## src/rtl/bitstream_pkg.sv

```systemverilog
// Shared types and helpers for the bit-stream framing blocks.
package bitstream_pkg;

    // Packer state: waiting for a start-of-packet, or inside a packet.
    typedef enum logic [0:0] {
        IDLE   = 1'b0,
        IN_PKT = 1'b1
    } pkt_state_e;

    // Widest word any stage in this family produces, and its empty field.
    localparam int WORD_MAX_W  = 64;
    localparam int EMPTY_MAX_W = 7;

    // Width of the empty field for a word of the given width.
    function automatic int ew_of(input int width);
        return $clog2(width) + 1;
    endfunction

    // One framed output word, sized for the widest configuration.
    typedef struct packed {
        logic [WORD_MAX_W-1:0]  data;
        logic                   sop;
        logic                   eop;
        logic [EMPTY_MAX_W-1:0] empty;
    } word_t;

endpackage

```

## src/rtl/stream_out_reg.sv

```systemverilog
// Single-entry valid/ready holding register with ready latency 0.
// Loads when empty or when the held entry drains on the same edge.
module stream_out_reg #(
    parameter int PW = 8
) (
    input  logic          clk,
    input  logic          rst_n,
    input  logic          srst,
    input  logic          in_valid,
    output logic          in_ready,
    input  logic [PW-1:0] in_data,
    output logic          out_valid,
    input  logic          out_ready,
    output logic [PW-1:0] out_data
);

    logic          valid_r;
    logic [PW-1:0] data_r;

    // Space is available when nothing is held or the held entry leaves now.
    always_comb begin
        in_ready = !valid_r || out_ready;
    end

    // Holding register: load on free slot, otherwise keep contents stable.
    always_ff @(posedge clk or negedge rst_n) begin
        if (!rst_n) begin
            valid_r <= 1'b0;
            data_r  <= {PW{1'b0}};
        end else if (srst) begin
            valid_r <= 1'b0;
            data_r  <= {PW{1'b0}};
        end else if (in_ready) begin
            valid_r <= in_valid;
            if (in_valid) begin
                data_r <= in_data;
            end else begin
                data_r <= data_r;
            end
        end else begin
            valid_r <= valid_r;
            data_r  <= data_r;
        end
    end

    assign out_valid = valid_r;
    assign out_data  = data_r;

endmodule

```

## src/rtl/bit_deserializer.sv

```systemverilog
// Packs a framed 1-bit stream into WIDTH-bit words, MSB first, keeping
// packet framing and flagging sop violations.
module bit_deserializer
    import bitstream_pkg::*;
#(
    parameter  int WIDTH = 8,
    localparam int EW    = ew_of(WIDTH)
) (
    input  logic             clk,
    input  logic             reset_n,
    input  logic             i_valid,
    input  logic             i_sop,
    input  logic             i_eop,
    input  logic             inp,
    output logic             i_ready,
    input  logic             o_ready,
    output logic             o_valid,
    output logic             o_sop,
    output logic             o_eop,
    output logic [WIDTH-1:0] outp,
    output logic [EW-1:0]    o_empty,
    output logic             o_err
);

    // Counter must be able to hold WIDTH itself at the completing bit.
    localparam int CW = $clog2(WIDTH + 1);
    localparam int PW = WIDTH + 2 + EW;

    pkt_state_e       state_r,  state_nxt_s;
    logic [CW-1:0]    count_r,  count_nxt_s;
    logic [WIDTH-1:0] acc_r,    acc_nxt_s;
    logic             first_r,  first_nxt_s;
    logic             err_r,    err_nxt_s;

    logic             out_in_ready_s;
    logic             accept_s;
    logic             take_s;
    logic             emit_s;
    logic [WIDTH-1:0] base_acc_s;
    logic [CW-1:0]    base_count_s;
    logic             base_first_s;
    logic [WIDTH-1:0] new_acc_s;
    logic [CW-1:0]    new_count_s;
    logic [CW-1:0]    shamt_s;
    logic [WIDTH-1:0] word_data_s;
    logic             word_sop_s;
    logic             word_eop_s;
    logic [EW-1:0]    word_empty_s;
    logic [PW-1:0]    pay_in_s;
    logic [PW-1:0]    pay_out_s;

    // Backpressure follows the output slot only, never the input bit itself.
    always_comb begin
        i_ready  = reset_n && out_in_ready_s;
        accept_s = i_valid && i_ready;
    end

    // Packer next state: start/continue/drop the bit and decide emission.
    always_comb begin
        state_nxt_s  = state_r;
        count_nxt_s  = count_r;
        acc_nxt_s    = acc_r;
        first_nxt_s  = first_r;
        err_nxt_s    = 1'b0;
        emit_s       = 1'b0;
        take_s       = 1'b0;
        base_acc_s   = acc_r;
        base_count_s = count_r;
        base_first_s = first_r;
        word_data_s  = {WIDTH{1'b0}};
        word_sop_s   = 1'b0;
        word_eop_s   = 1'b0;
        word_empty_s = {EW{1'b0}};

        if (accept_s) begin
            if (i_sop) begin
                // A sop inside a packet abandons the partial word.
                take_s       = 1'b1;
                base_acc_s   = {WIDTH{1'b0}};
                base_count_s = {CW{1'b0}};
                base_first_s = 1'b1;
                err_nxt_s    = (state_r == IN_PKT);
            end else if (state_r == IN_PKT) begin
                take_s = 1'b1;
            end else begin
                // Data outside a packet is dropped.
                err_nxt_s = 1'b1;
            end
        end else begin
            take_s = 1'b0;
        end

        new_acc_s   = {base_acc_s[WIDTH-2:0], inp};
        new_count_s = base_count_s + CW'(1);
        shamt_s     = CW'(WIDTH) - new_count_s;

        if (take_s) begin
            if ((new_count_s == CW'(WIDTH)) || i_eop) begin
                // Left-align the collected bits; unused LSBs are zero.
                emit_s       = 1'b1;
                word_data_s  = new_acc_s << shamt_s;
                word_sop_s   = base_first_s;
                word_eop_s   = i_eop;
                word_empty_s = EW'(shamt_s);
                acc_nxt_s    = {WIDTH{1'b0}};
                count_nxt_s  = {CW{1'b0}};
                first_nxt_s  = 1'b0;
                state_nxt_s  = i_eop ? IDLE : IN_PKT;
            end else begin
                acc_nxt_s   = new_acc_s;
                count_nxt_s = new_count_s;
                first_nxt_s = base_first_s;
                state_nxt_s = IN_PKT;
            end
        end else begin
            state_nxt_s = state_r;
        end
    end

    // Packer state, counter, accumulator and error pulse registers.
    always_ff @(posedge clk or negedge reset_n) begin
        if (!reset_n) begin
            state_r <= IDLE;
            count_r <= {CW{1'b0}};
            acc_r   <= {WIDTH{1'b0}};
            first_r <= 1'b0;
            err_r   <= 1'b0;
        end else begin
            state_r <= state_nxt_s;
            count_r <= count_nxt_s;
            acc_r   <= acc_nxt_s;
            first_r <= first_nxt_s;
            err_r   <= err_nxt_s;
        end
    end

    assign pay_in_s = {word_data_s, word_sop_s, word_eop_s, word_empty_s};

    stream_out_reg #(
        .PW (PW)
    ) u_out_reg (
        .clk       (clk),
        .rst_n     (reset_n),
        .srst      (1'b0),
        .in_valid  (emit_s),
        .in_ready  (out_in_ready_s),
        .in_data   (pay_in_s),
        .out_valid (o_valid),
        .out_ready (o_ready),
        .out_data  (pay_out_s)
    );

    assign {outp, o_sop, o_eop, o_empty} = pay_out_s;
    assign o_err = err_r;

endmodule

```

## config.mk

```make
export PLATFORM = asap7
export DESIGN_NAME = bit_deserializer
export DESIGN_NICKNAME = d
export VERILOG_FILES = /design/src/rtl/bitstream_pkg.sv /design/src/rtl/stream_out_reg.sv /design/src/rtl/bit_deserializer.sv
export SDC_FILE = /design/constraint.sdc
export NUM_CORES = 1
export LEC_CHECK = 0
export ABC_CLOCK_PERIOD_IN_PS = 567
export BUFFER_PORTS_ARGS = -buffer_cell BUFx3_ASAP7_75t_R
export CORE_MARGIN = 1
export CORE_UTILIZATION = 60
export CORNER = BC
export DETAILED_ROUTE_END_ITERATION = 6
export GPL_ROUTABILITY_DRIVEN = 0
export PLACE_DENSITY = 0.83
export SLEW_MARGIN = 20
export SYNTH_ARGS = -nofsm -noshare
export SYNTH_HDL_FRONTEND = slang
export SYNTH_HIERARCHICAL = 1
export SYNTH_MINIMUM_KEEP_SIZE = 0
export SYNTH_SLANG_ARGS = --single-unit
```

## constraint.sdc

```tcl
# times in ps, capacitances in fF
create_clock -name clk -period 567 [get_ports clk]
set_input_delay 56.7 -clock clk [delete_from_list [all_inputs] [get_ports clk]]
set_output_delay 56.7 -clock clk [all_outputs]
set_load 5 [all_outputs]
```

=== After elaboration in Yosys (flattened, before gate mapping) ===
Cells that the tools add are included.

* Register bits: 29
* Bits of input ports: 7
* Output and inout bits: 17
* Word-level logic and storage cells: 44

* Add/sub/neg operators: 2
* Equality and inequality tests: 1
* Shift operators: 1
* Mux-type cells: 27
* Reductions and logical operators: 6

{| class="wikitable"
|+ Operator list
! cell !! number
|-
| $mux W7 || 3
|-
| $mux W4 || 5
|-
| $mux W1 || 17
|-
| $mux W8 || 2
|-
| $shl A8 B4 Y8 || 1
|-
| $add A4 B1 Y4 const B || 1
|-
| $eq A4 B4 Y1 const B || 1
|-
| $sub A4 B4 Y4 const A || 1
|-
| $logic_and A1 B1 Y1 || 2
|-
| $logic_or A1 B1 Y1 || 2
|-
| $reduce_and A2 Y1 || 1
|-
| $logic_not A1 Y1 || 1
|}

=== Longest topological paths before layout ===
Gate-level depths: netlist of the first run.

* Depth in word-level cells: 11
* Mapped depth: 11
* Depth with buffers taken out: 8

=== Modules after synthesis ===
Netlist of the first run, hierarchy kept.

{| class="wikitable"
|+ Modules (own cells, without submodules)
! module !! instances !! cells an instance !! area an instance (µm²) !! seq. area each (µm²)
|-
| bit_deserializer || 1 || 116 || 15.207 || 5.307
|-
| stream_out_reg || 1 || 82 || 11.781 || 5.686
|}

=== Worst setup path before layout of the first run ===
Ideal clock, no wire load.

* Path kind: in2reg
* Start: input o_ready
* End: register u_out_reg.data_r[10], in the netlist u_out_reg/out_data[10]
* Setup time: 14.9 ps
* Arrival time: 248.6 ps
* Required time: 552.1 ps
* Setup slack: 303.4 ps
* Stages on the path: 11
* Path buffers: 3
* Path through: OR2x4 > AND4x2 > BUFx6f > OR5x1 > AO21x1 > INVx2 > OA21x2 > BUFx6f > BUFx6f > NAND2x1 > AOI21x1

* Cells in the longest elaborated chain, start to end: 10
* Elaborated cells on any way between the ends: 16
* Classes of those cells: add/sub: 2; eq/ne: 1; shift: 1; mux: 7; reduce/logical: 5

{| class="wikitable"
|+ Ends and longest elaborated chain
! what !! line !! source
|-
| start, declared || bit_deserializer.sv:16 || <nowiki>input logic o_ready,</nowiki>
|-
| $logic_or A1 B1 Y1 * || stream_out_reg.sv:22 || <nowiki>in_ready = !valid_r || out_ready;</nowiki>
|-
| $logic_and A1 B1 Y1 * || bit_deserializer.sv:54 || <nowiki>i_ready = reset_n && out_in_ready_s;</nowiki>
|-
| $logic_and A1 B1 Y1 * || bit_deserializer.sv:55 || <nowiki>accept_s = i_valid && i_ready;</nowiki>
|-
| $mux W4 || bit_deserializer.sv:75 || <nowiki>if (accept_s) begin</nowiki>
|-
| $add A4 B1 Y4 || bit_deserializer.sv:94 || <nowiki>new_count_s = base_count_s + CW'(1);</nowiki>
|-
| $eq A4 B4 Y1 || bit_deserializer.sv:98 || <nowiki>if ((new_count_s == CW'(WIDTH)) || i_eop) begin</nowiki>
|-
| $logic_or A1 B1 Y1 || bit_deserializer.sv:98 ||
|-
| $mux W1 || bit_deserializer.sv:98 ||
|-
| $mux W1 * || bit_deserializer.sv:97 || <nowiki>if (take_s) begin</nowiki>
|-
| named net emit_s || bit_deserializer.sv:38 || <nowiki>logic emit_s;</nowiki>
|-
| $reduce_and A2 Y1 (no line) * || - ||
|-
| end signal, assigned || stream_out_reg.sv:36 || <nowiki>data_r <= in_data;</nowiki>
|-
| end signal, assigned || stream_out_reg.sv:38 || <nowiki>data_r <= data_r;</nowiki>
|-
| end signal, assigned || stream_out_reg.sv:42 || <nowiki>data_r <= data_r;</nowiki>
|-
| end, declared || stream_out_reg.sv:18 || <nowiki>logic [PW-1:0] data_r;</nowiki>
|}

The timed path passes the listed nets; every way through them passes the cells marked *.
A chain may end at the register's enable or synchronous reset.

=== Final worst setup path of the first run ===
* Start: register u_out_reg.valid_r, in the netlist u_out_reg/out_valid
* End: register u_out_reg.data_r[10], in the netlist u_out_reg/out_data[10]

* Cells in the longest elaborated chain, start to end: 11
* Elaborated cells on any way between the ends: 17
* Classes of those cells: add/sub: 2; eq/ne: 1; shift: 1; mux: 7; reduce/logical: 6

{| class="wikitable"
|+ Ends and longest elaborated chain
! what !! line !! source
|-
| start, declared || stream_out_reg.sv:17 || <nowiki>logic valid_r;</nowiki>
|-
| start signal, assigned || stream_out_reg.sv:34 || <nowiki>valid_r <= in_valid;</nowiki>
|-
| start signal, assigned || stream_out_reg.sv:41 || <nowiki>valid_r <= valid_r;</nowiki>
|-
| $logic_not A1 Y1 * || stream_out_reg.sv:22 ||
|-
| $logic_or A1 B1 Y1 * || stream_out_reg.sv:22 ||
|-
| named net out_in_ready_s || bit_deserializer.sv:35 || <nowiki>logic out_in_ready_s;</nowiki>
|-
| $logic_and A1 B1 Y1 * || bit_deserializer.sv:54 ||
|-
| $logic_and A1 B1 Y1 * || bit_deserializer.sv:55 ||
|-
| $mux W4 || bit_deserializer.sv:75 ||
|-
| $add A4 B1 Y4 || bit_deserializer.sv:94 ||
|-
| $eq A4 B4 Y1 || bit_deserializer.sv:98 ||
|-
| $logic_or A1 B1 Y1 || bit_deserializer.sv:98 ||
|-
| $mux W1 || bit_deserializer.sv:98 ||
|-
| $mux W1 * || bit_deserializer.sv:97 ||
|-
| named net emit_s || bit_deserializer.sv:38 ||
|-
| $reduce_and A2 Y1 (no line) * || - ||
|}

Marked as above.

==> results.md, run 1 <==
- Status: completed
- Die Wd: 8.706 µm
- Clock root cell: BUFx2
- Final setup violation count: 0
- Clock Skew: 2.773 ps
- Final worst path period share: 53.86%
- Crit Path Class: flip-flop to flip-flop
- CTS Hold Bufs: 0
- All-layer global routing usage: 7.452%
- Total die area: 75.79 µm²
- Total core area: 43.04 µm²
- H-tree depth: 2
- Post-CTS Resized: 0
- Distinct cells, synth: 35
- FP Rows: 24
- Rel. slew slack: 70.33%
- RSZ-0062 raised after global routing: false
- Critical Path Max Stage Delay: 51 ps
- Most used cell, CP: OR2x4
- M4 usage: 2.647%
- Share of cells above drive strength 1: 30.89%
- First-pass GRT wire length: 734 µm
- Vias: 1828
- Setup crit start kind: flip-flop
- Post-synthesis sequential area ratio: 40.73%
- Largest net degree at the start of global routing: 33
- Leakage: 16.33 nW
- Min cycle time layout: 305.4 ps
- Largest delay share family, worst path: simple AND/OR/NAND/NOR gates
- Clock tree buffer depth: 2
- TritonRoute pass-1 iters: 4
- Hold crit path type: input pin to asynchronous set/reset pin
- Nets: 252
- DP Worst Slack: 236.6 ps
- Vias in the first global route: 1667
- CP max-delay cell: AND4x2
- Worst-Skew Late Latency: 36 ps
- Inserted Diodes: 0
- Cells after synthesis: 198
- Pwr dens: 5644 nW/µm²
- Min setup slack post-route: 261.6 ps
- Top FF cell, synth: DFFASRHQNx1
- Initial DRC count: 44
- Crit-path max FO: 28
- Actual slew at the worst max-slew pin: 94.94 ps
- CTS Buf Count: 5
- Most instantiated cells after synthesis: 29 x DFFASRHQNx1, 29 x INVx1, 20 x NAND2x1
- Die height: 8.706 µm
- Seq. cell area: 10.99 µm²
- Footprint of the multi-input gates: 13.37 µm²
- Grt ovf: 0
- GR peak layer: M2
- Number of clock sinks: 29
- Post-CTS setup buffers: 0
- CP Data Required Time: 590 ps
- Routed Wire Length: 437 µm
- Setup TNS: 0 ps
- Clk pin slew, worst setup/hold paths: 20 ps
- Syn-to-layout area delta: 16.21%
- Vias per inst: 6.218
- Grt M3 use: 14.64%
- Post-route antenna net violation count: 0
- Sequence of cells on the critical path: OR2x4 > AND4x2 > OR5x1 > AO21x1 > INVx2 > OA21x2 > OR2x4 > AOI21x1
- CTS tree: done
- Worst EP arrival: 329 ps
- #FFs+latches synth: 29
- Syn Area/Cell: 0.1363 µm²
- Final Hold Vio Count: 0
- Initial Util: 62.70%
- Mapped Area: 26.99 µm²
- WP buf/inv: 1
- Crit path capture type: flip-flop
- WL per Instance: 1.486 µm
- Post-synth top area cell: DFFASRHQNx1
- M2 Resource Use GR: 16.75%
- Min Hold Slack: 26.10 ps
- Ports: 24
- Fin. max-slew vios: 0
- Async SR Flop Fraction: 100.0%
- Max-capacitance violation count: 0
- Fmax: 3274 MHz
- Yosys warns: 33
- Max VDD drop: 0.001249 V
- HPWL after detailed placement: 326.8 µm
- DR DRC count: 0
- Fill count: 263
- Share of the synthesized area in the top cell type: 40.73%
- Ranking of synthesized cells by area: DFFASRHQNx1 41%, NAND2x1 6.5%, AOI21x1 6.5%
- # port buffers: 23
stage by stage:
| step | util [%] | cells | cell area, µm² | power (mW) |
|---|---|---|---|---|
| final | 72.87 | 294 | 31.36 | 0.1770 |
| after global routing | 72.87 | 294 | 31.36 | 0.1820 |
| after CTS | 72.87 | 294 | 31.36 | 0.1772 |
| after detailed placement | 70.66 | 286 | 30.41 | 0.1122 |
| after global placement | 70.66 | 286 | 30.41 | 0.1119 |
| after floorplan | - | 225 | 28.17 | 0.1064 |
layout make-up:
class	count	area share, %
clock buffer	8	3.022
tie	30	4.184
multi-input combinational	126	42.63
tap	48	4.463
sequential	29	35.05
timing repair buffer	23	6.416
inverter	30	4.231
per-layer routing:
| layer | vias up | wire (µm) |
|---|---|---|
| M7 | - | 0 |
| M6 | 0 | 0 |
| M4 | 18 | 35 |
| M3 | 86 | 229 |
| M2 | 1003 | 161 |
| M5 | 0 | 11 |
| M1 | 721 | - |
worst paths after layout:
kind	slack [ps]	cells after the start	start	endpoint
max in group asynchronous	523	1	reset_n	first_r
worst min-delay path	26	1	reset_n	acc_r[5]
worst min register to register	39	1	acc_r[4]	acc_r[4]
worst max-delay path	262	8	u_out_reg/out_valid	u_out_reg/out_data[10]
worst max register to register	262	8	u_out_reg/out_valid	u_out_reg/out_data[10]
min in group clk	27	2	i_eop	state_r
cell usage in the layout, fill, tap and decap left out, drive strengths merged, types with 2 or more instances in the layout:
cell and n:
OR3 2, AO32 5, OR2 17, AO22 3, OAI22 4, NOR2 7
OA21 12, OAI21 2, AND2 9, AND3 8, AOI21 15, BUF 31
INV 30, AO21 7, DFFASRHQN 29, AND4 3, NAND2 20, TIEHI 29
OA211 2, AOI211 3
registers in the layout, indices dropped and copies added, names as in the netlist:
name                 count
acc_r                    7
count_r                  4
first_r                  1
o_err                    1
state_r                  1
u_out_reg/out_data      14
u_out_reg/out_valid      1
power breakdown:
group	internal, mW	switching [mW]	total (mW)
logic	0.0217	0.0268	0.0486
registers	0.0531	0.00951	0.0626
clock network	0.0394	0.0264	0.0658
kinds of logic (layout without fill, tap and decap cells):
group,Yosys count,after routing,synth area share [%]
xor+xnor,1,1,0.5943
buf+inv,40,61,9.238
flops,29,29,40.73
other cells,3,30,0.4862
simple gates,69,69,24.04
compound gates,56,56,24.91
Power figures use the tool's default switching activity.
==> run 2, diff against run 1 <==
Settings changed: ABC_CLOCK_PERIOD_IN_PS 567 to 250, CORE_UTILIZATION 60 to 53, PLACE_DENSITY 0.83 to 0.78.
Clock period 567 ps to 250 ps, I/O delays scaled along.
==> run 2 against run 1 <==
Compared with the run above: die area increased by 10%; sequential cell count unchanged; critical path depth increased by 1; via count increased by 1.9%; maximum frequency increased by 27%; total power increased by 110%; sequential share of layout area decreased by 1.2 points.
==> results.md, run 2 (synthesized netlist as in run 1, its figures left out) <==
- # port buffers: 23 (unchanged)
- Vias: 1862 (+1.9%)
- Crit-path max FO: 11 (-61%)
- Finished Core Util: 65.38% (-7.5 points)
- WL per Instance: 1.457 µm (-2.0%)
- Status: completed
- Clk pin slew, worst setup/hold paths: 20 ps (about the same)
- Die height: 9.135 µm (+4.9%)
- RSZ-0062 raised after global routing: false
- Inserted Diodes: 0 (unchanged)
- Clock root cell: BUFx2
- Fmax: 4166 MHz (+27%)
- Setup crit start kind: flip-flop
- Worst Reg2Reg Path Length in Cells: 9 (+1)
- Share of cells above drive strength 1: 34.75% (+3.9 points)
- TritonRoute pass-1 iters: 3 (-1)
- Largest delay share family, worst path: simple AND/OR/NAND/NOR gates
- First-pass GRT wire length: 783 µm (+6.7%)
- Die Wd: 9.135 µm (+4.9%)
- Leakage: 17.43 nW (+6.7%)
- Crit. path cell count: 9 (+1)
- WP buf/inv: 2 (+1)
- Most common cell after layout, fill and taps aside: BUFx3
- Max VDD drop: 0.003173 V (+150%)
- All-layer global routing usage: 7.113% (-0.34 points)
- Worst EP arrival: 262 ps (-67 ps)
- Syn-to-layout area delta: 20.31%
- Worst-Skew Late Latency: 36 ps (about the same)
- FP Rows: 26 (+8.3%)
- Total die area: 83.45 µm² (+10%)
- Clock tree buffer depth: 2 (unchanged)
- Max-capacitance violation count: 0 (unchanged)
- Hold crit path type: input pin to flip-flop
- Ports: 24 (unchanged)
- Setup TNS: 0 ps (unchanged)
- Number of clock sinks: 29 (unchanged)
- HPWL after detailed placement: 359 µm (+9.9%)
- Initial DRC count: 70 (+59%)
- Routed Wire Length: 453 µm (+3.7%)
- Rel. slew slack: 79.27% (+8.9 points)
- Initial Util: 54.35% (-8.4 points)
- CTS Buf Count: 5 (unchanged)
- Nets: 266 (+5.6%)
- Fill count: 270 (+2.7%)
- Sequence of cells on the critical path: OR2x4 > AND4x2 > OR5x1 > AO21x2 > INVx2 > OA21x2 > BUFx6f > NAND2x1 > AOI21x1
- Post-route antenna net violation count: 0 (unchanged)
- Critical Path Max Stage Delay: 44 ps (-7 ps)
- Most frequent cells in the layout: 33 x BUFx3, 29 x INVx1, 29 x DFFASRHQNx1, 29 x TIEHIx1, 20 x NAND2x1
- Post-CTS Resized: 0 (unchanged)
- Crit path capture type: flip-flop
- Min Hold Slack: 5.223 ps (-20.88 ps)
- Max reg flops: 14 (unchanged)
- Vias in the first global route: 1700 (+2.0%)
- Final worst path period share: 96.01% (+42 points)
- Final setup violation count: 0 (unchanged)
- Hold depth: 2
- Pwr dens: 11320 nW/µm² (+100%)
- Total core area: 49.66 µm² (+15%)
- Grt ovf: 0 (unchanged)
- Actual slew at the worst max-slew pin: 66.32 ps (-28.62 ps)
- CP max-delay cell: DFFASRHQNx1
- H-tree depth: 2 (unchanged)
- Fin. max-slew vios: 0 (unchanged)
- Largest net degree at the start of global routing: 19 (-42%)
- Min cycle time layout: 240.0 ps (-65.39 ps)
- Clock Skew: 3.266 ps (+0.4925 ps)
- DR DRC count: 0 (unchanged)
- Vias per inst: 5.987 (-3.7%)
- CP Data Required Time: 272 ps (-318 ps)
- Final Hold Vio Count: 0 (unchanged)
- CTS tree: done
- Crit Path Class: flip-flop to flip-flop
-- run 2: cell types whose count changed in the layout (fill, tap and decap cells not counted) --
cell    delta
AO21x1     -1
BUFx12     -1
BUFx8      -1
AO21x2     +1
BUFx2      +3
BUFx6f     +2
BUFx3     +10
-- run 2: path summary, 6_finish.rpt --
check	start	slack, ps	to
max	u_out_reg/out_valid	10	u_out_reg/out_data[3]
min	inp	5	acc_r[0]
max reg2reg	u_out_reg/out_valid	10	u_out_reg/out_data[3]
min reg2reg	acc_r[4]	39	acc_r[4]
max in group asynchronous	reset_n	222	acc_r[3]
min in group asynchronous	reset_n	10	state_r
-- run 2: final cells by class --
class	count	area [µm²]	area share, %
tie cells	30	1.312	4.041
inverters	30	1.327	4.086
multi-input cells	126	13.38	41.22
flip-flops and latches	29	10.99	33.86
repair buffers	37	3.324	10.24
well taps	52	1.516	4.670
clock buffers	7	0.6124	1.886
-- run 2: repair_timing --
| action | 4_1_cts | 5_1_grt |
|---|---|---|
| hold endpoints to repair | 12 | 0 |
| setup buffers | 0 | 0 |
| hold buffers | 2 | 0 |
-- run 2: stage by stage --
step | total power, mW | instances | setup slack (ps) | instance area (µm²)
global placement | 0.2634 | 302 | 20.05 | 31.71
detailed placement | 0.2635 | 302 | 16.17 | 31.71
CTS | 0.3687 | 311 | 11.04 | 32.47
floorplan | 0.2414 | 225 | 5.418 | 28.18
global route | 0.3806 | 311 | 3.490 | 32.47
finish | 0.3675 | 311 | 9.980 | 32.47
-- run 2: metal layers --
layer	vias up	global-route usage [%]	wire [µm]
M1	748	-	-
M2	1019	16.45	181
M3	80	13.58	226
M4	15	2.107	31
M5	0	2.653	13
M6	0	0	0
M7	-	0	0
-- run 2: power by group --
group | switching [mW] | internal (mW) | total [mW]
logic | 0.0753 | 0.0566 | 0.132
clock network | 0.0558 | 0.0498 | 0.106
registers | 0.00934 | 0.121 | 0.130
